## src/rtl/router_pkg.sv

```systemverilog
// rtl/router_pkg.sv - shared router packet layout, mesh sizing and field helpers
package router_pkg;

  localparam int ROWS    = 4;
  localparam int COLUMS  = 4;
  localparam int N_TERMS = 2 * ROWS + 2 * COLUMS;

  localparam int PCK_SZ = 40;

  // Packet layout: [39:32] destination terminal, [31] mode, [30:0] payload
  localparam int DST_MSB     = 39;
  localparam int DST_LSB     = 32;
  localparam int DST_W       = DST_MSB - DST_LSB + 1;
  localparam int MODE_BIT    = 31;
  localparam int PAYLOAD_MSB = 30;
  localparam int PAYLOAD_LSB = 0;

  function automatic logic [DST_W-1:0] dst_of(input logic [PCK_SZ-1:0] pkt);
    return pkt[DST_MSB:DST_LSB];
  endfunction

endpackage

```

## src/rtl/router_term_in_fifo_if.sv

```systemverilog
// rtl/router_term_in_fifo_if.sv - agent/router facing signal bundle of the terminal ingress fifo
interface router_term_in_fifo_if #(
  parameter int PCK_SZ = 40,
  parameter int DEPTH  = 16
);
  localparam int CNT_W = $clog2(DEPTH + 1);

  // agent side
  logic              push;
  logic [PCK_SZ-1:0] data_in;
  logic              full;
  logic [CNT_W-1:0]  count;

  // router side
  logic [PCK_SZ-1:0] data_out_i_in;
  logic              pndng_i_in;
  logic              popin;

  // statistics
  logic [15:0]       drop_cnt;
  logic [15:0]       bad_dst_cnt;
  logic              underflow;

  // master drives pushes and pops (agent plus router), slave is the fifo
  modport master (
    output push, data_in, popin,
    input  full, count, data_out_i_in, pndng_i_in, drop_cnt, bad_dst_cnt, underflow
  );

  modport slave (
    input  push, data_in, popin,
    output full, count, data_out_i_in, pndng_i_in, drop_cnt, bad_dst_cnt, underflow
  );

endinterface

```

## src/rtl/router_fifo_mem.sv

```systemverilog
// rtl/router_fifo_mem.sv - DEPTH x PCK_SZ register array, one write port, one async read port
module router_fifo_mem #(
  parameter int DEPTH  = 16,
  parameter int PCK_SZ = 40,
  localparam int AW    = $clog2(DEPTH)
) (
  input  logic              clk,
  input  logic              we,
  input  logic [AW-1:0]     waddr,
  input  logic [PCK_SZ-1:0] wdata,
  input  logic [AW-1:0]     raddr,
  output logic [PCK_SZ-1:0] rdata
);

  logic [PCK_SZ-1:0] mem [DEPTH];

  // storage is never reset; the control logic masks stale entries
  always_ff @(posedge clk) begin
    if (we) begin
      mem[waddr] <= wdata;
    end
  end

  assign rdata = mem[raddr];

endmodule

```

## src/rtl/router_term_in_fifo.sv

```systemverilog
// rtl/router_term_in_fifo.sv - show-ahead ingress fifo for one router terminal with drop/reject stats
module router_term_in_fifo #(
  parameter int ROWS    = 4,
  parameter int COLUMS  = 4,
  parameter int PCK_SZ  = router_pkg::PCK_SZ,
  parameter int DEPTH   = 16,
  parameter int TERM_ID = 0
) (
  input  logic                clk,
  input  logic                reset,
  router_term_in_fifo_if.slave bus
);
  import router_pkg::*;

  localparam int N_PORTS = 2 * ROWS + 2 * COLUMS;
  localparam int AW      = $clog2(DEPTH);
  localparam int CW      = $clog2(DEPTH + 1);

  localparam logic [AW-1:0] LAST_IDX = AW'(DEPTH - 1);
  localparam logic [CW-1:0] DEPTH_C  = CW'(DEPTH);

  logic [AW-1:0]     wr_ptr;
  logic [AW-1:0]     rd_ptr;
  logic [CW-1:0]     count_q;
  logic [15:0]       drop_q;
  logic [15:0]       bad_q;
  logic              uf_q;
  logic [PCK_SZ-1:0] head;

  logic [DST_W-1:0]  dst;
  logic              legal;
  logic              pndng;
  logic              do_pop;
  logic              do_push;
  logic              do_drop;
  logic              do_bad;
  logic              do_uf;

  assign dst   = dst_of(bus.data_in);
  assign pndng = (count_q != '0);

  // classify this cycle's push/pop; the destination check outranks the full check
  always_comb begin
    legal   = (32'(dst) < N_PORTS) && (32'(dst) != TERM_ID);
    do_pop  = bus.popin && pndng;
    do_uf   = bus.popin && !pndng;
    do_bad  = bus.push && !legal;
    do_push = 1'b0;
    do_drop = 1'b0;
    if (bus.push && legal) begin
      // a pop in the same cycle frees the head slot, so a full fifo still accepts
      if ((count_q < DEPTH_C) || do_pop) begin
        do_push = !reset;
      end else begin
        do_drop = 1'b1;
      end
    end
  end

  router_fifo_mem #(
    .DEPTH  (DEPTH),
    .PCK_SZ (PCK_SZ)
  ) u_mem (
    .clk   (clk),
    .we    (do_push),
    .waddr (wr_ptr),
    .wdata (bus.data_in),
    .raddr (rd_ptr),
    .rdata (head)
  );

  // pointers wrap by explicit compare so any DEPTH >= 2 works; count moves by at most one
  always_ff @(posedge clk) begin
    if (reset) begin
      wr_ptr  <= '0;
      rd_ptr  <= '0;
      count_q <= '0;
    end else begin
      if (do_push) begin
        wr_ptr <= (wr_ptr == LAST_IDX) ? '0 : wr_ptr + AW'(1);
      end
      if (do_pop) begin
        rd_ptr <= (rd_ptr == LAST_IDX) ? '0 : rd_ptr + AW'(1);
      end
      case ({do_push, do_pop})
        2'b10:   count_q <= count_q + CW'(1);
        2'b01:   count_q <= count_q - CW'(1);
        default: count_q <= count_q;
      endcase
    end
  end

  // saturating drop/reject counters and the sticky underflow flag
  always_ff @(posedge clk) begin
    if (reset) begin
      drop_q <= '0;
      bad_q  <= '0;
      uf_q   <= 1'b0;
    end else begin
      if (do_drop && (drop_q != 16'hFFFF)) begin
        drop_q <= drop_q + 16'd1;
      end
      if (do_bad && (bad_q != 16'hFFFF)) begin
        bad_q <= bad_q + 16'd1;
      end
      if (do_uf) begin
        uf_q <= 1'b1;
      end
    end
  end

  // every output is a function of registered state only
  assign bus.count         = count_q;
  assign bus.full          = (count_q == DEPTH_C);
  assign bus.pndng_i_in    = pndng;
  assign bus.data_out_i_in = pndng ? head : '0;
  assign bus.drop_cnt      = drop_q;
  assign bus.bad_dst_cnt   = bad_q;
  assign bus.underflow     = uf_q;

endmodule

```

## src/flat_wrapper.sv

```systemverilog
// flat-port wrapper written by rule: the top's interface ports become plain ports
module router_term_in_fifo_flat import router_pkg::*;
#(
  parameter int ROWS    = 4,
  parameter int COLUMS  = 4,
  parameter int PCK_SZ  = router_pkg::PCK_SZ,
  parameter int DEPTH   = 16,
  parameter int TERM_ID = 0
)
  (clk, reset, bus_push, bus_data_in, bus_popin, bus_full, bus_count, bus_data_out_i_in, bus_pndng_i_in, bus_drop_cnt, bus_bad_dst_cnt, bus_underflow);
  router_term_in_fifo_if #(.PCK_SZ(PCK_SZ), .DEPTH(DEPTH)) bus_i ();
  input  logic clk;
  input  logic reset;
  input wire logic [$bits(bus_i.push)-1:0] bus_push;
  input wire logic [$bits(bus_i.data_in)-1:0] bus_data_in;
  input wire logic [$bits(bus_i.popin)-1:0] bus_popin;
  output wire logic [$bits(bus_i.full)-1:0] bus_full;
  output wire logic [$bits(bus_i.count)-1:0] bus_count;
  output wire logic [$bits(bus_i.data_out_i_in)-1:0] bus_data_out_i_in;
  output wire logic [$bits(bus_i.pndng_i_in)-1:0] bus_pndng_i_in;
  output wire logic [$bits(bus_i.drop_cnt)-1:0] bus_drop_cnt;
  output wire logic [$bits(bus_i.bad_dst_cnt)-1:0] bus_bad_dst_cnt;
  output wire logic [$bits(bus_i.underflow)-1:0] bus_underflow;
  assign bus_i.push = bus_push;
  assign bus_i.data_in = bus_data_in;
  assign bus_i.popin = bus_popin;
  assign bus_full = bus_i.full;
  assign bus_count = bus_i.count;
  assign bus_data_out_i_in = bus_i.data_out_i_in;
  assign bus_pndng_i_in = bus_i.pndng_i_in;
  assign bus_drop_cnt = bus_i.drop_cnt;
  assign bus_bad_dst_cnt = bus_i.bad_dst_cnt;
  assign bus_underflow = bus_i.underflow;
  router_term_in_fifo #(.ROWS(ROWS), .COLUMS(COLUMS), .PCK_SZ(PCK_SZ), .DEPTH(DEPTH), .TERM_ID(TERM_ID)) u_core (.clk(clk), .reset(reset), .bus(bus_i));
endmodule
```

## config.mk

```make
export PLATFORM = asap7
export DESIGN_NAME = router_term_in_fifo_flat
export DESIGN_NICKNAME = d
export VERILOG_FILES = /design/src/rtl/router_pkg.sv /design/src/rtl/router_term_in_fifo_if.sv /design/src/rtl/router_fifo_mem.sv /design/src/rtl/router_term_in_fifo.sv /design/src/flat_wrapper.sv
export SDC_FILE = /design/constraint.sdc
export NUM_CORES = 1
export LEC_CHECK = 0
export BUFFER_PORTS_ARGS = -buffer_cell BUFx3_ASAP7_75t_R
export CAP_MARGIN = 15
export CORE_MARGIN = 1.5
export CORE_UTILIZATION = 64
export CORNER = BC
export DETAILED_ROUTE_END_ITERATION = 8
export PLACE_DENSITY = 0.84
export SLEW_MARGIN = 5
export SYNTH_ARGS = -nofsm -noshare
export SYNTH_HDL_FRONTEND = slang
export SYNTH_SLANG_ARGS = --single-unit
```

## constraint.sdc

```tcl
# times in ps, capacitances in fF
create_clock -name clk -period 450 [get_ports clk]
set_input_delay 67.5 -clock clk [delete_from_list [all_inputs] [get_ports clk]]
set_output_delay 67.5 -clock clk [all_outputs]
set_load 1 [all_outputs]
```

## asap7_excerpts/config.mk

```make
# From asap7/config.mk (excerpt)
# The design's config.mk overrides what is set with ?=.
export DONT_USE_CELLS          = *x1p*_ASAP7* *xp*_ASAP7*
export DONT_USE_CELLS          += SDF* ICG*
export PLACE_DENSITY ?= 0.60
export MIN_ROUTING_LAYER       ?= M2
export MIN_CLK_ROUTING_LAYER   ?= M4
export MAX_ROUTING_LAYER       ?= M7
```

## asap7_excerpts/tech.lef

```lef
# From asap7/lef/asap7_tech_1x_201209.lef (excerpt)
LAYER M1
  TYPE ROUTING ;
  DIRECTION VERTICAL ;
  PITCH 0.036 ;
  WIDTH 0.018 ;
END M1
LAYER M2
  TYPE ROUTING ;
  DIRECTION HORIZONTAL ;
  WIDTH 0.018 ;
  PITCH 0.045 0.036 ;
END M2
LAYER M3
  TYPE ROUTING ;
  DIRECTION VERTICAL ;
  PITCH 0.036 ;
  WIDTH 0.018 ;
END M3
LAYER M4
  TYPE ROUTING ;
  DIRECTION HORIZONTAL ;
  PITCH 0.048 ;
  WIDTH 0.024 ;
END M4
LAYER M5
  TYPE ROUTING ;
  DIRECTION VERTICAL ;
  PITCH 0.048 ;
  WIDTH 0.024 ;
END M5
LAYER M6
  TYPE ROUTING ;
  DIRECTION HORIZONTAL ;
  PITCH 0.064 ;
  WIDTH 0.032 ;
END M6
LAYER M7
  TYPE ROUTING ;
  DIRECTION VERTICAL ;
  PITCH 0.064 ;
  WIDTH 0.032 ;
  TYPE ROUTING ;
  DIRECTION VERTICAL ;
END M7
# From asap7/lef/asap7sc7p5t_28_R_1x_220121a.lef (excerpt)
SITE asap7sc7p5t
  CLASS CORE ;
  SIZE 0.054 BY 0.270 ;
END asap7sc7p5t
```

## asap7_excerpts/setRC.tcl

```tcl
# From asap7/setRC.tcl (excerpt)
# kohm/um and fF/um, for estimates until the routed wires are extracted.
set_layer_rc -layer M2 -resistance 4.62311E-02 -capacitance 1.84542E-01
set_layer_rc -layer M3 -resistance 3.63251E-02 -capacitance 1.53955E-01
set_layer_rc -layer M4 -resistance 2.03083E-02 -capacitance 1.89434E-01
set_layer_rc -layer M5 -resistance 1.93005E-02 -capacitance 1.71593E-01
set_layer_rc -layer M6 -resistance 1.18619E-02 -capacitance 1.76146E-01
set_layer_rc -layer M7 -resistance 1.25311E-02 -capacitance 1.47030E-01
set_wire_rc -signal -resistance 3.23151E-02 -capacitance 1.73323E-01
set_wire_rc -clock -resistance 5.13971E-02 -capacitance 1.44549E-01
```

## asap7_excerpts/cells.lib

```liberty
/* Excerpt of the cell library that the flow read, with its values unchanged. It holds, for a
   selection of cell families, the type with the most total area after synthesis of run 1. It also
   covers part of the worst setup path after synthesis of run 1. Delay tables are given for some
   arcs of that path, cut to the rows and columns near its slews and loads. Where several tables fit
   an arc's edges, the slowest sets its delay; tables that set no delay on this path are left out.
   All files have the units and conditions of the first. Everything else is left out. */
/* asap7/lib/NLDM/asap7sc7p5t_AO_RVT_FF_nldm_211120.lib.gz */
library (asap7sc7p5t_AO_RVT_FF_nldm_211120) {
  delay_model : table_lookup;
  capacitive_load_unit (1,ff);
  leakage_power_unit : "1pW";
  time_unit : "1ps";
  voltage_unit : "1V";
  nom_temperature : 0;
  nom_voltage : 0.77;
  operating_conditions (PVT_0P77V_0C) {
    process : 1;
    temperature : 0;
    voltage : 0.77;
  }
  lu_table_template (delay_template_7x7_x1) {
    variable_1 : input_net_transition;
    variable_2 : total_output_net_capacitance;
  }
  cell (AO21x1_ASAP7_75t_R) {
    area : 0.08748;
    pin (Y) {
      direction : output;
      function : "(A1 * A2) + (B)";
      timing () {
        related_pin : "A1";
        timing_sense : positive_unate;
        timing_type : combinational;
        cell_fall (delay_template_7x7_x1) {
          index_1 ("5, 10, 20");
          index_2 ("2.88, 5.76");
          values ( \
            "20.2241, 27.1479", \
            "21.7202, 28.649", \
            "24.6215, 31.5558" \
          );
        }
      }
    }
    pin (A1) {
      direction : input;
      capacitance : 0.620008;
    }
    pin (A2) {
      direction : input;
      capacitance : 0.634173;
    }
    pin (B) {
      direction : input;
      capacitance : 0.634463;
    }
  }
  cell (AOI21x1_ASAP7_75t_R) {
    area : 0.11664;
    pin (Y) {
      direction : output;
      function : "(!A1 * !B) + (!A2 * !B)";
      timing () {
        related_pin : "A2";
        timing_sense : negative_unate;
        timing_type : combinational;
        cell_rise (delay_template_7x7_x1) {
          index_1 ("5, 10, 20");
          index_2 ("0.36, 0.72");
          values ( \
            "6.61904, 7.57595", \
            "7.76555, 8.77546", \
            "9.39493, 10.5845" \
          );
        }
      }
    }
    pin (A1) {
      direction : input;
      capacitance : 1.23979;
    }
    pin (A2) {
      direction : input;
      capacitance : 1.08977;
    }
    pin (B) {
      direction : input;
      capacitance : 1.24162;
    }
  }
}
/* asap7/lib/NLDM/asap7sc7p5t_INVBUF_RVT_FF_nldm_220122.lib.gz */
library (asap7sc7p5t_INVBUF_RVT_FF_nldm_211120) {
  lu_table_template (delay_template_7x7_x1) {
    variable_1 : input_net_transition;
    variable_2 : total_output_net_capacitance;
  }
  cell (INVx1_ASAP7_75t_R) {
    area : 0.04374;
    pin (Y) {
      direction : output;
      function : "!A";
      timing () {
        related_pin : "A";
        timing_sense : negative_unate;
        timing_type : combinational;
        cell_rise (delay_template_7x7_x1) {
          index_1 ("20, 40, 80");
          index_2 ("0.72, 1.44, 2.88, 5.76, 11.52");
          values ( \
            "8.68634, 11.5546, 16.0743, 23.6779, 38.7117", \
            "11.5826, 15.3862, 21.4407, 30.6086, 45.8807", \
            "15.5679, 20.7902, 28.861, 41.2033, 59.6935" \
          );
        }
      }
    }
    pin (A) {
      direction : input;
      capacitance : 0.683716;
    }
  }
}
/* asap7/lib/NLDM/asap7sc7p5t_OA_RVT_FF_nldm_211120.lib.gz */
library (asap7sc7p5t_OA_RVT_FF_nldm_211120) {
  lu_table_template (delay_template_7x7_x1) {
    variable_1 : input_net_transition;
    variable_2 : total_output_net_capacitance;
  }
  cell (OA211x2_ASAP7_75t_R) {
    area : 0.11664;
    pin (Y) {
      direction : output;
      function : "(A1 * B * C) + (A2 * B * C)";
      timing () {
        related_pin : "B";
        timing_sense : positive_unate;
        timing_type : combinational;
        when : "(A1 * A2 * C)";
        cell_fall (delay_template_7x7_x1) {
          index_1 ("20, 40");
          index_2 ("1.44, 2.88, 5.76");
          values ( \
            "30.2822, 33.1619, 37.7473", \
            "37.2423, 40.0897, 44.6696" \
          );
        }
      }
    }
    pin (A1) {
      direction : input;
      capacitance : 0.541166;
    }
    pin (A2) {
      direction : input;
      capacitance : 0.570419;
    }
    pin (B) {
      direction : input;
      capacitance : 0.437017;
    }
    pin (C) {
      direction : input;
      capacitance : 0.447261;
    }
  }
  cell (OA21x2_ASAP7_75t_R) {
    area : 0.10206;
    leakage_power () {
      value : 118.393;
    }
    pin (Y) {
      direction : output;
      function : "(A1 * B) + (A2 * B)";
    }
    pin (A1) {
      direction : input;
      capacitance : 0.618357;
    }
    pin (A2) {
      direction : input;
      capacitance : 0.64849;
    }
    pin (B) {
      direction : input;
      capacitance : 0.636321;
    }
  }
}
/* asap7/lib/NLDM/asap7sc7p5t_SIMPLE_RVT_FF_nldm_211120.lib.gz */
library (asap7sc7p5t_SIMPLE_RVT_FF_nldm_250407) {
  lu_table_template (delay_template_7x7) {
    variable_1 : input_net_transition;
    variable_2 : total_output_net_capacitance;
  }
  cell (AND3x2_ASAP7_75t_R) {
    area : 0.10206;
    pin (Y) {
      direction : output;
      function : "(A * B * C)";
      timing () {
        related_pin : "C";
        timing_sense : positive_unate;
        timing_type : combinational;
        cell_fall (delay_template_7x7) {
          index_1 ("10, 20, 40");
          index_2 ("1.44, 2.88, 5.76");
          values ( \
            "14.8486, 16.9892, 20.7051", \
            "18.0464, 20.1897, 23.9197", \
            "22.7813, 25.0381, 28.8488" \
          );
        }
      }
    }
    pin (A) {
      direction : input;
      capacitance : 0.654126;
    }
    pin (B) {
      direction : input;
      capacitance : 0.612335;
    }
    pin (C) {
      direction : input;
      capacitance : 0.645518;
    }
  }
  cell (FAx1_ASAP7_75t_R) {
    area : 0.20412;
    pin (CON) {
      direction : output;
      function : "(!A * !B) + (!A * !CI) + (!B * !CI)";
      timing () {
        related_pin : "CI";
        timing_sense : negative_unate;
        timing_type : combinational;
        when : "(A * !B)";
        cell_fall (delay_template_7x7) {
          index_1 ("20, 40");
          index_2 ("0.72, 1.44, 2.88");
          values ( \
            "15.3452, 18.5059, 24.4997", \
            "19.2568, 23.4233, 30.4684" \
          );
        }
      }
    }
    pin (SN) {
      direction : output;
      function : "(A * B * !CI) + (A * !B * CI) + (!A * B * CI) + (!A * !B * !CI)";
    }
    pin (A) {
      direction : input;
      capacitance : 2.04328;
    }
    pin (B) {
      direction : input;
      capacitance : 2.24198;
    }
    pin (CI) {
      direction : input;
      capacitance : 1.65129;
    }
  }
  cell (NAND2x1_ASAP7_75t_R) {
    area : 0.08748;
    cell_leakage_power : 73.0228;
    leakage_power () {
      value : 73.0228;
    }
    pin (Y) {
      direction : output;
      function : "(!A) + (!B)";
    }
    pin (A) {
      direction : input;
      capacitance : 1.07898;
    }
    pin (B) {
      direction : input;
      capacitance : 1.08055;
    }
  }
  cell (OR3x1_ASAP7_75t_R) {
    area : 0.08748;
    pin (Y) {
      direction : output;
      function : "(A) + (B) + (C)";
      timing () {
        related_pin : "B";
        timing_sense : positive_unate;
        timing_type : combinational;
        cell_fall (delay_template_7x7) {
          index_1 ("10, 20");
          index_2 ("0.72, 1.44");
          values ( \
            "20.2748, 22.8326", \
            "22.4748, 25.0305" \
          );
        }
      }
    }
    pin (A) {
      direction : input;
      capacitance : 0.653695;
    }
    pin (B) {
      direction : input;
      capacitance : 0.613187;
    }
    pin (C) {
      direction : input;
      capacitance : 0.646268;
    }
  }
}
/* asap7/lib/NLDM/asap7sc7p5t_SEQ_RVT_FF_nldm_220123.lib */
library (asap7sc7p5t_SEQ_RVT_FF_nldm_220123) {
  cell (DFFHQNx1_ASAP7_75t_R) {
    area : 0.2916;
    leakage_power () {
      value : 150.698;
    }
    pin (QN) {
      direction : output;
      function : "IQN";
    }
    pin (CLK) {
      direction : input;
      capacitance : 0.52201;
    }
    pin (D) {
      direction : input;
      capacitance : 0.62135;
    }
    ff (IQN,IQNN) {
      clocked_on : "CLK";
      next_state : "!D";
    }
  }
}
```

# Use of the excerpt's cells after synthesis of run 1
# synth_cell_usage
cell,n,total_area_um2
DFFHQNx1,690,201.204
NAND2x1,741,64.823
OA21x2,550,56.133
OA211x2,291,33.942
AO21x1,206,18.021
INVx1,387,16.927
OR3x1,139,12.160
AOI21x1,7,0.816
FAx1,2,0.408
AND3x2,1,0.102
types not in the excerpt (28),722,66.412
all cells,3736,470.949

# Worst setup path after synthesis of run 1, arc by arc
# OpenSTA, ideal clock, no wires.
# synth_path_start
kind,input to register
input_arrival_ps,67.5
# synth_arcs
cell,pins,edges,input_transition_ps,fanout,load_fF,arc_delay_ps,out_arrival_ps
OR4x2,D->Y,fall->fall,0.0,4,4.81,37.6,105.1
AND3x2,C->Y,fall->fall,20.9,8,4.74,22.8,127.9
AO21x1,A1->Y,fall->fall,14.8,5,3.55,24.7,152.7
INVx1,A->Y,fall->rise,20.8,2,3.30,17.4,170.1
FAx1,CI->CON,rise->fall,23.8,2,1.33,18.9,189.0
INVx1,A->Y,fall->rise,25.7,2,2.75,17.1,206.1
FAx1,B->CON,rise->fall,22.1,2,1.11,18.6,224.8
OA211x2,B->Y,fall->fall,23.9,2,1.84,32.5,257.2
OR3x1,B->Y,fall->fall,12.3,1,1.09,22.1,279.3
AOI21x1,A2->Y,fall->rise,10.9,1,0.62,8.7,288.0
# synth_path_end
t_arrival_ps,288.0
required_time_ps,436.0
slack_ps,148.1

==> key figures, run 1 <==
Outcome
  – Outcome: complete, no violations

Layout
  – Area grow syn2layout: 3.48%
  – Final nets: 3700
  – ANT cells: 0
  – Non-Filler Instances: 3930
  – Utilization after layout: 66.6%
  – Fill count: 3784
  – Design area: 487 um^2
  – Layout cell share with drive strength beyond 1: 34.1%

Timing
  – Hold Violations, Final: 0
  – Setup ws final: 0.844 ps
  – WHS: 10.8 ps
  – Relative slew slack: 19.4%
  – Slew Limit Fails: 0
  – Tcrit/Tclk final: 99.8%
  – Worst slew pin tran: 258 ps
  – Final Setup Violations: 0
  – Tmin final: 449 ps
  – Sum Neg Setup Slack: 0 ps
  – Skew final: 8.87 ps
  – Fmax: 2230 MHz
  – RSZ-0062 raised after global routing: false

Clock tree
  – Clock-pin slew on the worst setup and hold paths: 23 ps
  – Post-CTS setup buffer count: 0
  – Latest clock arrival within the worst-skew pair: 73 ps
  – Clock root cell: BUFx8
  – CTS resizes: 0
  – H-tree Lvls: 2
  – CTS tree: built
  – Worst-case clock buffer depth: 3
  – CTS buffer count: 36
  – Hold-fix buffers, CTS: 0
  – CTS Sinks: 690

Global route
  – Global-route M2 utilization: 28.5%
  – First-pass GRT wire length: 13900 um
  – Grt M4 use: 1.95%
  – Vias in the first global route: 27500
  – Gr busiest metal: M2
  – GRT M3 Usage: 23.8%
  – GR Overflow Total: 0
  – Largest net degree at the start of global routing: 161
  – GRT Overall Usage: 11.5%

Critical path
  – Crit path cell chain: BUFx6f > OA211x2 > OR3x1 > AND3x1 > AO21x1 > BUFx3
  – Top delay family on crit path: compound AO/OA/AOI/OAI gates
  – CP Max Fanout: 160
  – Worst Path Buf+Inv: 2
  – Worst path slowest cell: OA211x2
  – Crit Path Class: flip-flop to output port
  – Startpoint types: flip-flop
  – CP max stage delay: 80 ps
  – Worst path required time: 383 ps
  – Worst EP arrival: 382 ps
  – CP Capture Type: output port

Yosys
  – Post-Synthesis Cells: 3736
  – Seq/Total Area, Yosys: 42.7%
  – Post-Syn Nets: 3782
  – Synth cell types: 38
  – Post-synthesis compound-gate area fraction: 23.9%
  – Prevailing post-synth register cell: DFFHQNx1
  – #FFs+latches synth: 690
  – Xor-xnor portion of the synthesized cell area: 0.272%
  – Avg Cell Area, Syn: 0.126 um^2
  – Simple-gate share of the synthesized area: 23.7%
  – FFs w/ async S/R, synth: 0%
  – Synthesis Warnings: 1
  – Synth Cell Area: 471 um^2
  – Adder-cell share of the synthesized area: 0.0867%
  – Largest family of logic cells by synthesized area: compound AO/OA/AOI/OAI gates

Placed design
  – Number of port buffers: 123
  – DP Area: 471 um^2
  – Worst slack, placed: 106 ps
  – Detailed placer's ending HPWL: 5270 um
  – Placed insts: 3867
  – GP Congestion: 0.548

Route
  – Routed Antenna Nets: 0
  – Remaining DRCs: 0
  – DRT Pass-1 Iters: 4
  – Vias per cell: 7.85
  – Initial DRC count: 663
  – Vias: 30800
  – Post-DR wirelength/cell: 2.26 um
  – Routed Wire Length: 8890 um

Power
  – Pleak: 350 nW
  – Total power per unit cell area: 13300 mW/mm^2
  – Total Power: 6.46 mW
  – Maximum vdd drop: 0.00814 V

Die
  – I/O pins: 124
  – Die Wd: 30.1 um
  – Row count: 100
  – Die ar.: 908 um^2
  – Die Ht: 30.1 um
  – Core Region: 732 um^2
  – Initial core utilization: 64.3%

Worst hold path
  – Hold/Removal Path Class: primary input to flip-flop

Job
  – Number of max-cap violations: 0
==> power breakdown <==
part	leakage (nW)	switching, mW	internal, mW	total (mW)
logic	242	0.899	1.28	2.18
registers	92.0	0.0626	2.40	2.46
clock network	16.2	0.832	0.989	1.82
==> worst reg2reg max path, stage by stage (launching register included) <==
cell      delay [ps]
DFFHQNx1          62
INVx1             32
NAND2x1           13
OR5x2             76
BUFx6f            41
NAND2x1           47
OA21x2            18
==> worst paths after layout <==
path / from / to / slack [ps] / depth (start not counted)
hold reg to reg: u_core.u_mem.mem[1][39] / u_core.u_mem.mem[1][39] / 39 / 1
setup reg to reg: u_core.wr_ptr[3] / u_core.u_mem.mem[14][16] / 149 / 6
hold / removal: reset / u_core.bus.bad_dst_cnt[15] / 11 / 2
setup / recovery: flip-flop / bus_data_out_i_in[20] / 0.8 / 6
==> state kept, by name, indices dropped and copies added, names as in the netlist, named ones only <==
name and count:
u_core.bus.bad_dst_cnt 16, u_core.bus.underflow 1, u_core.rd_ptr 4, u_core.u_mem.mem 640
u_core.bus.count 5, u_core.bus.drop_cnt 16, u_core.wr_ptr 4
==> layout make-up <==
cell class	count	area [um^2]	area share, %
multi-input cells	2344	226	46.4
repair buffers	195	19.0	3.90
well taps	251	7.32	1.50
clock inverters	9	1.09	0.224
inverters	387	17.0	3.48
flip-flops and latches	690	201	41.3
clock buffers	54	15.5	3.17
==> cell usage in the layout, fill, tap and decap left out, types with 5 or more instances in the layout <==
cell | netlist | routed
XNOR2x2 | 7 | 7
OAI21x1 | 8 | 8
AO21x1 | 206 | 206
NOR2x1 | 150 | 150
BUFx24 | 0 | 5
AOI211x1 | 5 | 5
OA21x2 | 550 | 550
BUFx16f | 0 | 32
INVx1 | 387 | 385
OR2x2 | 64 | 64
BUFx8 | 0 | 5
AO31x2 | 5 | 5
AOI21x1 | 7 | 7
OR4x1 | 15 | 11
AND4x1 | 10 | 10
OA211x2 | 291 | 291
BUFx6f | 22 | 33
NAND2x1 | 741 | 741
AND2x2 | 52 | 52
OR3x1 | 139 | 139
OR4x2 | 3 | 7
AND3x1 | 60 | 59
BUFx12 | 0 | 7
BUFx3 | 58 | 162
OR5x1 | 12 | 6
OR5x2 | 0 | 6
DFFHQNx1 | 690 | 687
INVx3 | 0 | 5
==> cell usage after synthesis (8+ instances only) <==
cell type  instances  area (um^2)
AND4x1            10         1.02
BUFx2            217         15.8
NOR2x1           150         13.1
AO21x1           206         18.0
AND3x1            60         5.25
OA21x2           550         56.1
BUFx3             58         5.07
BUFx4f            13         1.52
OR4x1             15         1.53
BUFx6f            22         3.21
OR3x1            139         12.2
AND2x2            52         4.55
DFFHQNx1         690          201
OA211x2          291         33.9
NAND2x1          741         64.8
OR5x1             12         1.40
OAI21x1            8        0.933
OR2x2             64         5.60
INVx1            387         16.9
==> logic make-up after synthesis <==
| family | count (synthesis) |
|---|---|
| buf+inv | 702 |
| compound gates | 1076 |
| flops | 690 |
| xor+xnor | 8 |
| simple gates | 1258 |
| fa+ha+maj | 2 |
==> per-layer routing <==
| layer | vias to the layer above | wire length [um] |
|---|---|---|
| M1 | 12100 | - |
| M2 | 16900 | 3410 |
| M3 | 1723 | 4330 |
| M4 | 180 | 954 |
| M5 | 0 | 192 |
| M6 | 0 | 0 |
| M7 | - | 0 |
Note: power is estimated with default switching activity, not from simulation.
==> run 2: changes to the inputs <==
--- a/config.mk
+++ b/config.mk
@@ -11,7 +11,7 @@
 export CORE_UTILIZATION = 64
 export CORNER = BC
 export DETAILED_ROUTE_END_ITERATION = 8
-export PLACE_DENSITY = 0.84
+export PLACE_DENSITY = 0.87
 export SLEW_MARGIN = 5
 export SYNTH_ARGS = -nofsm -noshare
 export SYNTH_HDL_FRONTEND = slang
==> constraint.sdc (replaced) <==
# times in ps, capacitances in fF
create_clock -name clk -period 550 [get_ports clk]
set_input_delay 82.5 -clock clk [delete_from_list [all_inputs] [get_ports clk]]
set_output_delay 82.5 -clock clk [all_outputs]
set_load 1 [all_outputs]
==> key figures, run 2 (synthesis gave the netlist of run 1 again) <==
Clock tree
  – Worst-case clock buffer depth: 3 (unchanged)
  – Clock root cell: BUFx8
  – Latest clock arrival within the worst-skew pair: 75 ps (about the same)
  – CTS Sinks: 690 (unchanged)
  – Post-CTS setup buffer count: 0 (unchanged)
  – CTS buffer count: 35 (-2.8%)
  – CTS tree: built
  – Hold-fix buffers, CTS: 0 (unchanged)
  – Clock-pin slew on the worst setup and hold paths: 16 ps (-6 ps)
  – H-tree Lvls: 2 (unchanged)
  – CTS resizes: 0 (unchanged)

Timing
  – Tcrit/Tclk final: 90.2%
  – Relative slew slack: 8.68% (-11 points)
  – Fmax: 2020 MHz
  – Hold Violations, Final: 0 (unchanged)
  – RSZ-0062 raised after global routing: false
  – Skew final: 10.1 ps (+1.26 ps)
  – Worst slew pin tran: 292 ps (+34.3 ps)
  – Sum Neg Setup Slack: 0 ps (unchanged)
  – Final Setup Violations: 0 (unchanged)
  – Tmin final: 496 ps
  – Slew Limit Fails: 0 (unchanged)

Critical path
  – CP Max Fanout: 87 (-46%)
  – Worst Path Buf+Inv: 2 (unchanged)
  – Crit Path Class: flip-flop to output port
  – Crit path cell chain: BUFx6f > OA211x2 > OR3x1 > AND3x1 > AO21x1 > BUFx3
  – Worst EP arrival: 414 ps (+32 ps)
  – Reg2Reg Setup Slack: 236 ps (+87 ps)
  – Worst path required time: 468 ps (+85 ps)
  – Worst path slowest cell: DFFHQNx3
  – Startpoint types: flip-flop
  – CP Capture Type: output port
  – CP max stage delay: 76 ps (-4 ps)
  – Top delay family on crit path: compound AO/OA/AOI/OAI gates

Job
  – Number of max-cap violations: 0 (unchanged)

Layout
  – Final nets: 3678 (-0.59%)
  – Reg with most FFs: u_core.u_mem.mem
  – Area of the multi-input gates: 226 um^2 (unchanged)
  – Fill count: 3641 (-3.8%)
  – Area grow syn2layout: 2.81%
  – Register area: 201 um^2 (unchanged)
  – Most common cell after layout, fill and taps aside: NAND2x1
  – Highest-count cells in the layout ignoring fill and taps: 741 x NAND2x1, 687 x DFFHQNx1, 550 x OA21x2, 385 x INVx1, 291 x OA211x2
  – ANT cells: 0 (unchanged)
  – Max FFs per register: 640 (unchanged)
  – Layout cell share with drive strength beyond 1: 33.7% (-0.38 points)

Route
  – Initial DRC count: 833 (+26%)
  – DRT Pass-1 Iters: 4 (unchanged)
  – Post-DR wirelength/cell: 2.29 um (+1.3%)
  – Remaining DRCs: 0 (unchanged)
  – Routed Wire Length: 8950 um (+0.72%)
  – WL M2: 3390 um (-0.65%)
  – Routed Antenna Nets: 0 (unchanged)
  – Vias per cell: 7.90 (+0.65%)
  – Routed length on M3: 4390 um (+1.3%)
  – Vias: 30900 (+0.11%)
  – M4 wire len: 995 um (+4.3%)

Power
  – Pleak: 345 nW (-1.5%)
  – Total Power: 5.19 mW (-20%)
  – Maximum vdd drop: 0.00700 V (-14%)
  – Total power per unit cell area: 10700 mW/mm^2 (-19%)

Die
  – Core Region: 732 um^2 (unchanged)
  – Die Wd: 30.1 um (unchanged)
  – Row count: 100 (unchanged)
  – I/O pins: 124 (unchanged)
  – Die Ht: 30.1 um (unchanged)
  – Die ar.: 908 um^2 (unchanged)
  – Initial core utilization: 64.3% (unchanged)

Global route
  – Vias in the first global route: 27100 (-1.3%)
  – GR Overflow Total: 0 (unchanged)
  – First-pass GRT wire length: 14000 um (+0.77%)
  – GRT Overall Usage: 11.6% (+0.075 points)
  – Largest net degree at the start of global routing: 145 (-9.9%)

Placed design
  – Number of port buffers: 123 (unchanged)
  – Detailed placer's ending HPWL: 5240 um (-0.63%)
  – GP Congestion: 0.546 (-0.22%)

Worst hold path
  – Hold/Removal Path Class: primary input to flip-flop

Outcome
  – Outcome: complete, no violations
==> run 2: worst paths after layout <==
| path | cells past startpoint | endpoint | start |
|---|---|---|---|
| min | 2 | u_core.bus.bad_dst_cnt[15] | reset |
| max | 6 | bus_data_out_i_in[20] | flip-flop |
| max reg2reg | 6 | u_core.u_mem.mem[10][24] | u_core.wr_ptr[3] |
| min reg2reg | 1 | u_core.u_mem.mem[5][39] | u_core.u_mem.mem[5][39] |
==> run 2: layer usage <==
metal	vias up	track usage, %	share of wire (%)
M1	12000	-	-
M2	16900	28.8	38
M3	1812	23.9	49
M4	149	2.02	11
M5	2	1.67	2.0
M6	0	0	0
M7	-	0	0
==> run 2: layout make-up <==
cell class / instances / area share [%]
Tap cell: 251 / 1.51
Clock buffer: 48 / 2.84
Sequential cell: 690 / 41.6
Timing Repair Buffer: 174 / 3.44
Multi-Input combinational cell: 2344 / 46.7
Clock inverter: 15 / 0.401
Inverter: 387 / 3.51
==> run 2: power by group <==
| group | switching, mW | internal, mW | leakage (nW) |
|---|---|---|---|
| clock | 0.689 | 0.730 | 14.9 |
| combinational | 0.738 | 1.03 | 238 |
| sequential | 0.0469 | 1.96 | 92.0 |
==> run 2: worst reg2reg max path: cells and delay by family (launching register included) <==
family | cells | stage delay [ps]
AOI/OAI and AO/OA | 1 | 18
buffers and inverters | 2 | 72
and+or+nand+nor | 3 | 148
DFF | 1 | 63
==> run 2: through the flow <==
step	setup slack (ps)	util [%]	hold WS, ps	area (um^2)	std cells
detailed placement	189	64.0	38.5	468	3846
finish	54.0	66.2	31.3	484	3909
global placement	192	64.0	38.4	468	3846
CTS	114	66.2	24.8	484	3909
global route	55.3	66.2	25.2	484	3909
floorplan	233	-	37.3	471	3736
==> run 3: changes to the inputs <==
--- a/config.mk
+++ b/config.mk
@@ -11,8 +11,9 @@
 export CORE_UTILIZATION = 64
 export CORNER = BC
 export DETAILED_ROUTE_END_ITERATION = 8
-export PLACE_DENSITY = 0.87
+export PLACE_DENSITY = 0.94
 export SLEW_MARGIN = 5
 export SYNTH_ARGS = -nofsm -noshare
 export SYNTH_HDL_FRONTEND = slang
 export SYNTH_SLANG_ARGS = --single-unit
+export TNS_END_PERCENT = 30
==> key figures, run 3 (synthesis gave the netlist of run 1 again) <==
Critical path
  – CP max stage delay: 94 ps (+17 ps)
  – CP Capture Type: output port
  – Worst path slowest cell: DFFHQNx3
  – Worst EP arrival: 376 ps (-38 ps)
  – Worst path required time: 468 ps (about the same)
  – Crit Path Class: flip-flop to output port
  – CP Max Fanout: 56 (-36%)
  – Startpoint types: flip-flop
  – CP dominant cell by count: BUFx3
  – Top delay family on crit path: flip-flops
  – Worst Path Buf+Inv: 2 (unchanged)
  – Crit path cell chain: BUFx3 > OA211x2 > OR3x1 > AND3x1 > AO21x1 > BUFx3

Die
  – Initial core utilization: 64.3% (unchanged)
  – Core Region: 732 um^2 (unchanged)
  – Die ar.: 908 um^2 (unchanged)
  – Die Wd: 30.1 um (unchanged)
  – Row count: 100 (unchanged)
  – Die Ht: 30.1 um (unchanged)
  – I/O pins: 124 (unchanged)

Route
  – Routed length on M3: 4460 um (+1.6%)
  – Vias per cell: 7.98 (+0.97%)
  – Remaining DRCs: 0 (unchanged)
  – Vias: 31200 (+1.0%)
  – WL M2: 3150 um (-6.9%)
  – Initial DRC count: 669 (-20%)
  – Post-DR wirelength/cell: 2.27 um (-0.87%)
  – DRT Pass-1 Iters: 5 (+1)
  – Routed Wire Length: 8880 um (-0.79%)
  – M4 wire len: 1080 um (+8.6%)
  – Routed Antenna Nets: 0 (unchanged)

Layout
  – Design area: 484 um^2 (about the same)
  – Reg with most FFs: u_core.u_mem.mem
  – Utilization after layout: 66.1% (about the same)
  – Most common cell after layout, fill and taps aside: NAND2x1
  – Register area: 201 um^2 (unchanged)
  – Area of the multi-input gates: 226 um^2 (unchanged)
  – Fill count: 3322 (-8.8%)
  – Final nets: 3682 (+0.11%)
  – Layout cell share with drive strength beyond 1: 33.8% (+0.054 points)
  – ANT cells: 0 (unchanged)
  – Area grow syn2layout: 2.79% (about the same)
  – Highest-count cells in the layout ignoring fill and taps: 741 x NAND2x1, 687 x DFFHQNx1, 550 x OA21x2, 385 x INVx1, 291 x OA211x2
  – Max FFs per register: 640 (unchanged)

Timing
  – Hold Violations, Final: 0 (unchanged)
  – Final Setup Violations: 0 (unchanged)
  – Slew Limit Fails: 0 (unchanged)
  – Worst slew pin tran: 240 ps (-51.8 ps)
  – Sum Neg Setup Slack: 0 ps (unchanged)
  – Relative slew slack: 24.9% (+16 points)
  – Fmax: 2180 MHz (+8.2%)
  – Tmin final: 458 ps (-37.7 ps)
  – RSZ-0062 raised after global routing: false
  – Skew final: 7.05 ps (-3.07 ps)
  – Setup ws final: 91.7 ps (+37.7 ps)
  – Tcrit/Tclk final: 83.3% (-6.9 points)

Global route
  – GRT M3 Usage: 24.4% (+0.51 points)
  – First-pass GRT wire length: 13800 um (-0.96%)
  – Grt M4 use: 2.04% (+0.017 points)
  – Vias in the first global route: 27500 (+1.5%)
  – Largest net degree at the start of global routing: 161 (+11%)
  – GRT Overall Usage: 11.5% (-0.14 points)
  – GR Overflow Total: 0 (unchanged)
  – Global-route M2 utilization: 27.4% (-1.3 points)
  – Gr busiest metal: M2

Clock tree
  – Latest clock arrival within the worst-skew pair: 73 ps (-2 ps)
  – Hold-fix buffers, CTS: 0 (unchanged)
  – CTS resizes: 0 (unchanged)
  – Post-CTS setup buffer count: 0 (unchanged)
  – CTS tree: built
  – Clock-pin slew on the worst setup and hold paths: 16 ps (about the same)
  – CTS buffer count: 36 (+2.9%)
  – CTS Sinks: 690 (unchanged)
  – Worst-case clock buffer depth: 3 (unchanged)
  – Clock root cell: BUFx8
  – H-tree Lvls: 2 (unchanged)

Power
  – Total power per unit cell area: 10700 mW/mm^2 (-0.25%)
  – Pleak: 345 nW (about the same)
  – Maximum vdd drop: 0.00642 V (-8.3%)

Placed design
  – GP Congestion: 0.554 (+1.5%)
  – Number of port buffers: 123 (unchanged)
  – DP Area: 469 um^2 (+0.11%)
  – Worst slack, placed: 180 ps (-9.19 ps)
  – Detailed placer's ending HPWL: 5180 um (-1.1%)

Job
  – Number of max-cap violations: 0 (unchanged)

Outcome
  – Outcome: complete, no violations

Worst hold path
  – Hold/Removal Path Class: primary input to flip-flop
run 3: cell count changes in the layout (fill, tap and decap cells not counted), moves of 2 or more:
cell / previous run / this run
BUFx24: 6 / 1
BUFx3: 154 / 151
BUFx6f: 19 / 25
INVx8: 4 / 2
BUFx2: 2 / 5
BUFx4f: 4 / 7
BUFx16f: 30 / 33
INVx3: 9 / 5
run 3: worst reg2reg max path, stage delays in order, from the launching register on:
cell,delay (ps)
DFFHQNx1,66
INVx1,26
NAND2x1,13
OR5x2,92
BUFx6f,52
NAND2x1,55
OA21x2,18
run 3: final timing paths:
| path | start | to | slack [ps] | cells after the start |
|---|---|---|---|---|
| worst min register to register | u_core.bus.bad_dst_cnt[15] | u_core.bus.bad_dst_cnt[15] | 39 | 1 |
| worst max register to register | u_core.wr_ptr[0] | u_core.u_mem.mem[13][11] | 216 | 6 |
| worst min-delay path | reset | u_core.bus.count[3] | 27 | 2 |
| worst max-delay path | flip-flop | bus_data_out_i_in[18] | 92 | 6 |
run 3: cell type report:
type	count	share of cell area [%]
clock inverter	10	0.343
clock buffer	53	2.78
tap	251	1.51
inverter	387	3.51
multi-input combinational	2344	46.7
sequential	690	41.6
timing repair buffer	177	3.55
run 3: layer usage:
metal,share of wire [%],up-vias
M3,50,2032
M1,-,12000
M4,12,195
M6,0.090,0
M5,2.0,2
M7,0,-
M2,35,17000
run 3: metrics by stage:
stage	instances	power (mW)	hold slack, ps
5_1_grt	3912	5.29	24.2
4_1_cts	3912	5.17	24.1
6_report	3912	5.18	27.1
2_1_floorplan	3736	3.47	37.3
3_5_place_dp	3849	3.85	38.5
3_3_place_gp	3848	3.86	38.4
run 3: power breakdown:
| group | switching [mW] | internal (mW) | total, mW | leakage (nW) |
|---|---|---|---|---|
| clock network | 0.682 | 0.695 | 1.38 | 14.2 |
| logic | 0.734 | 1.05 | 1.78 | 238 |
| registers | 0.0540 | 1.96 | 2.02 | 92.0 |
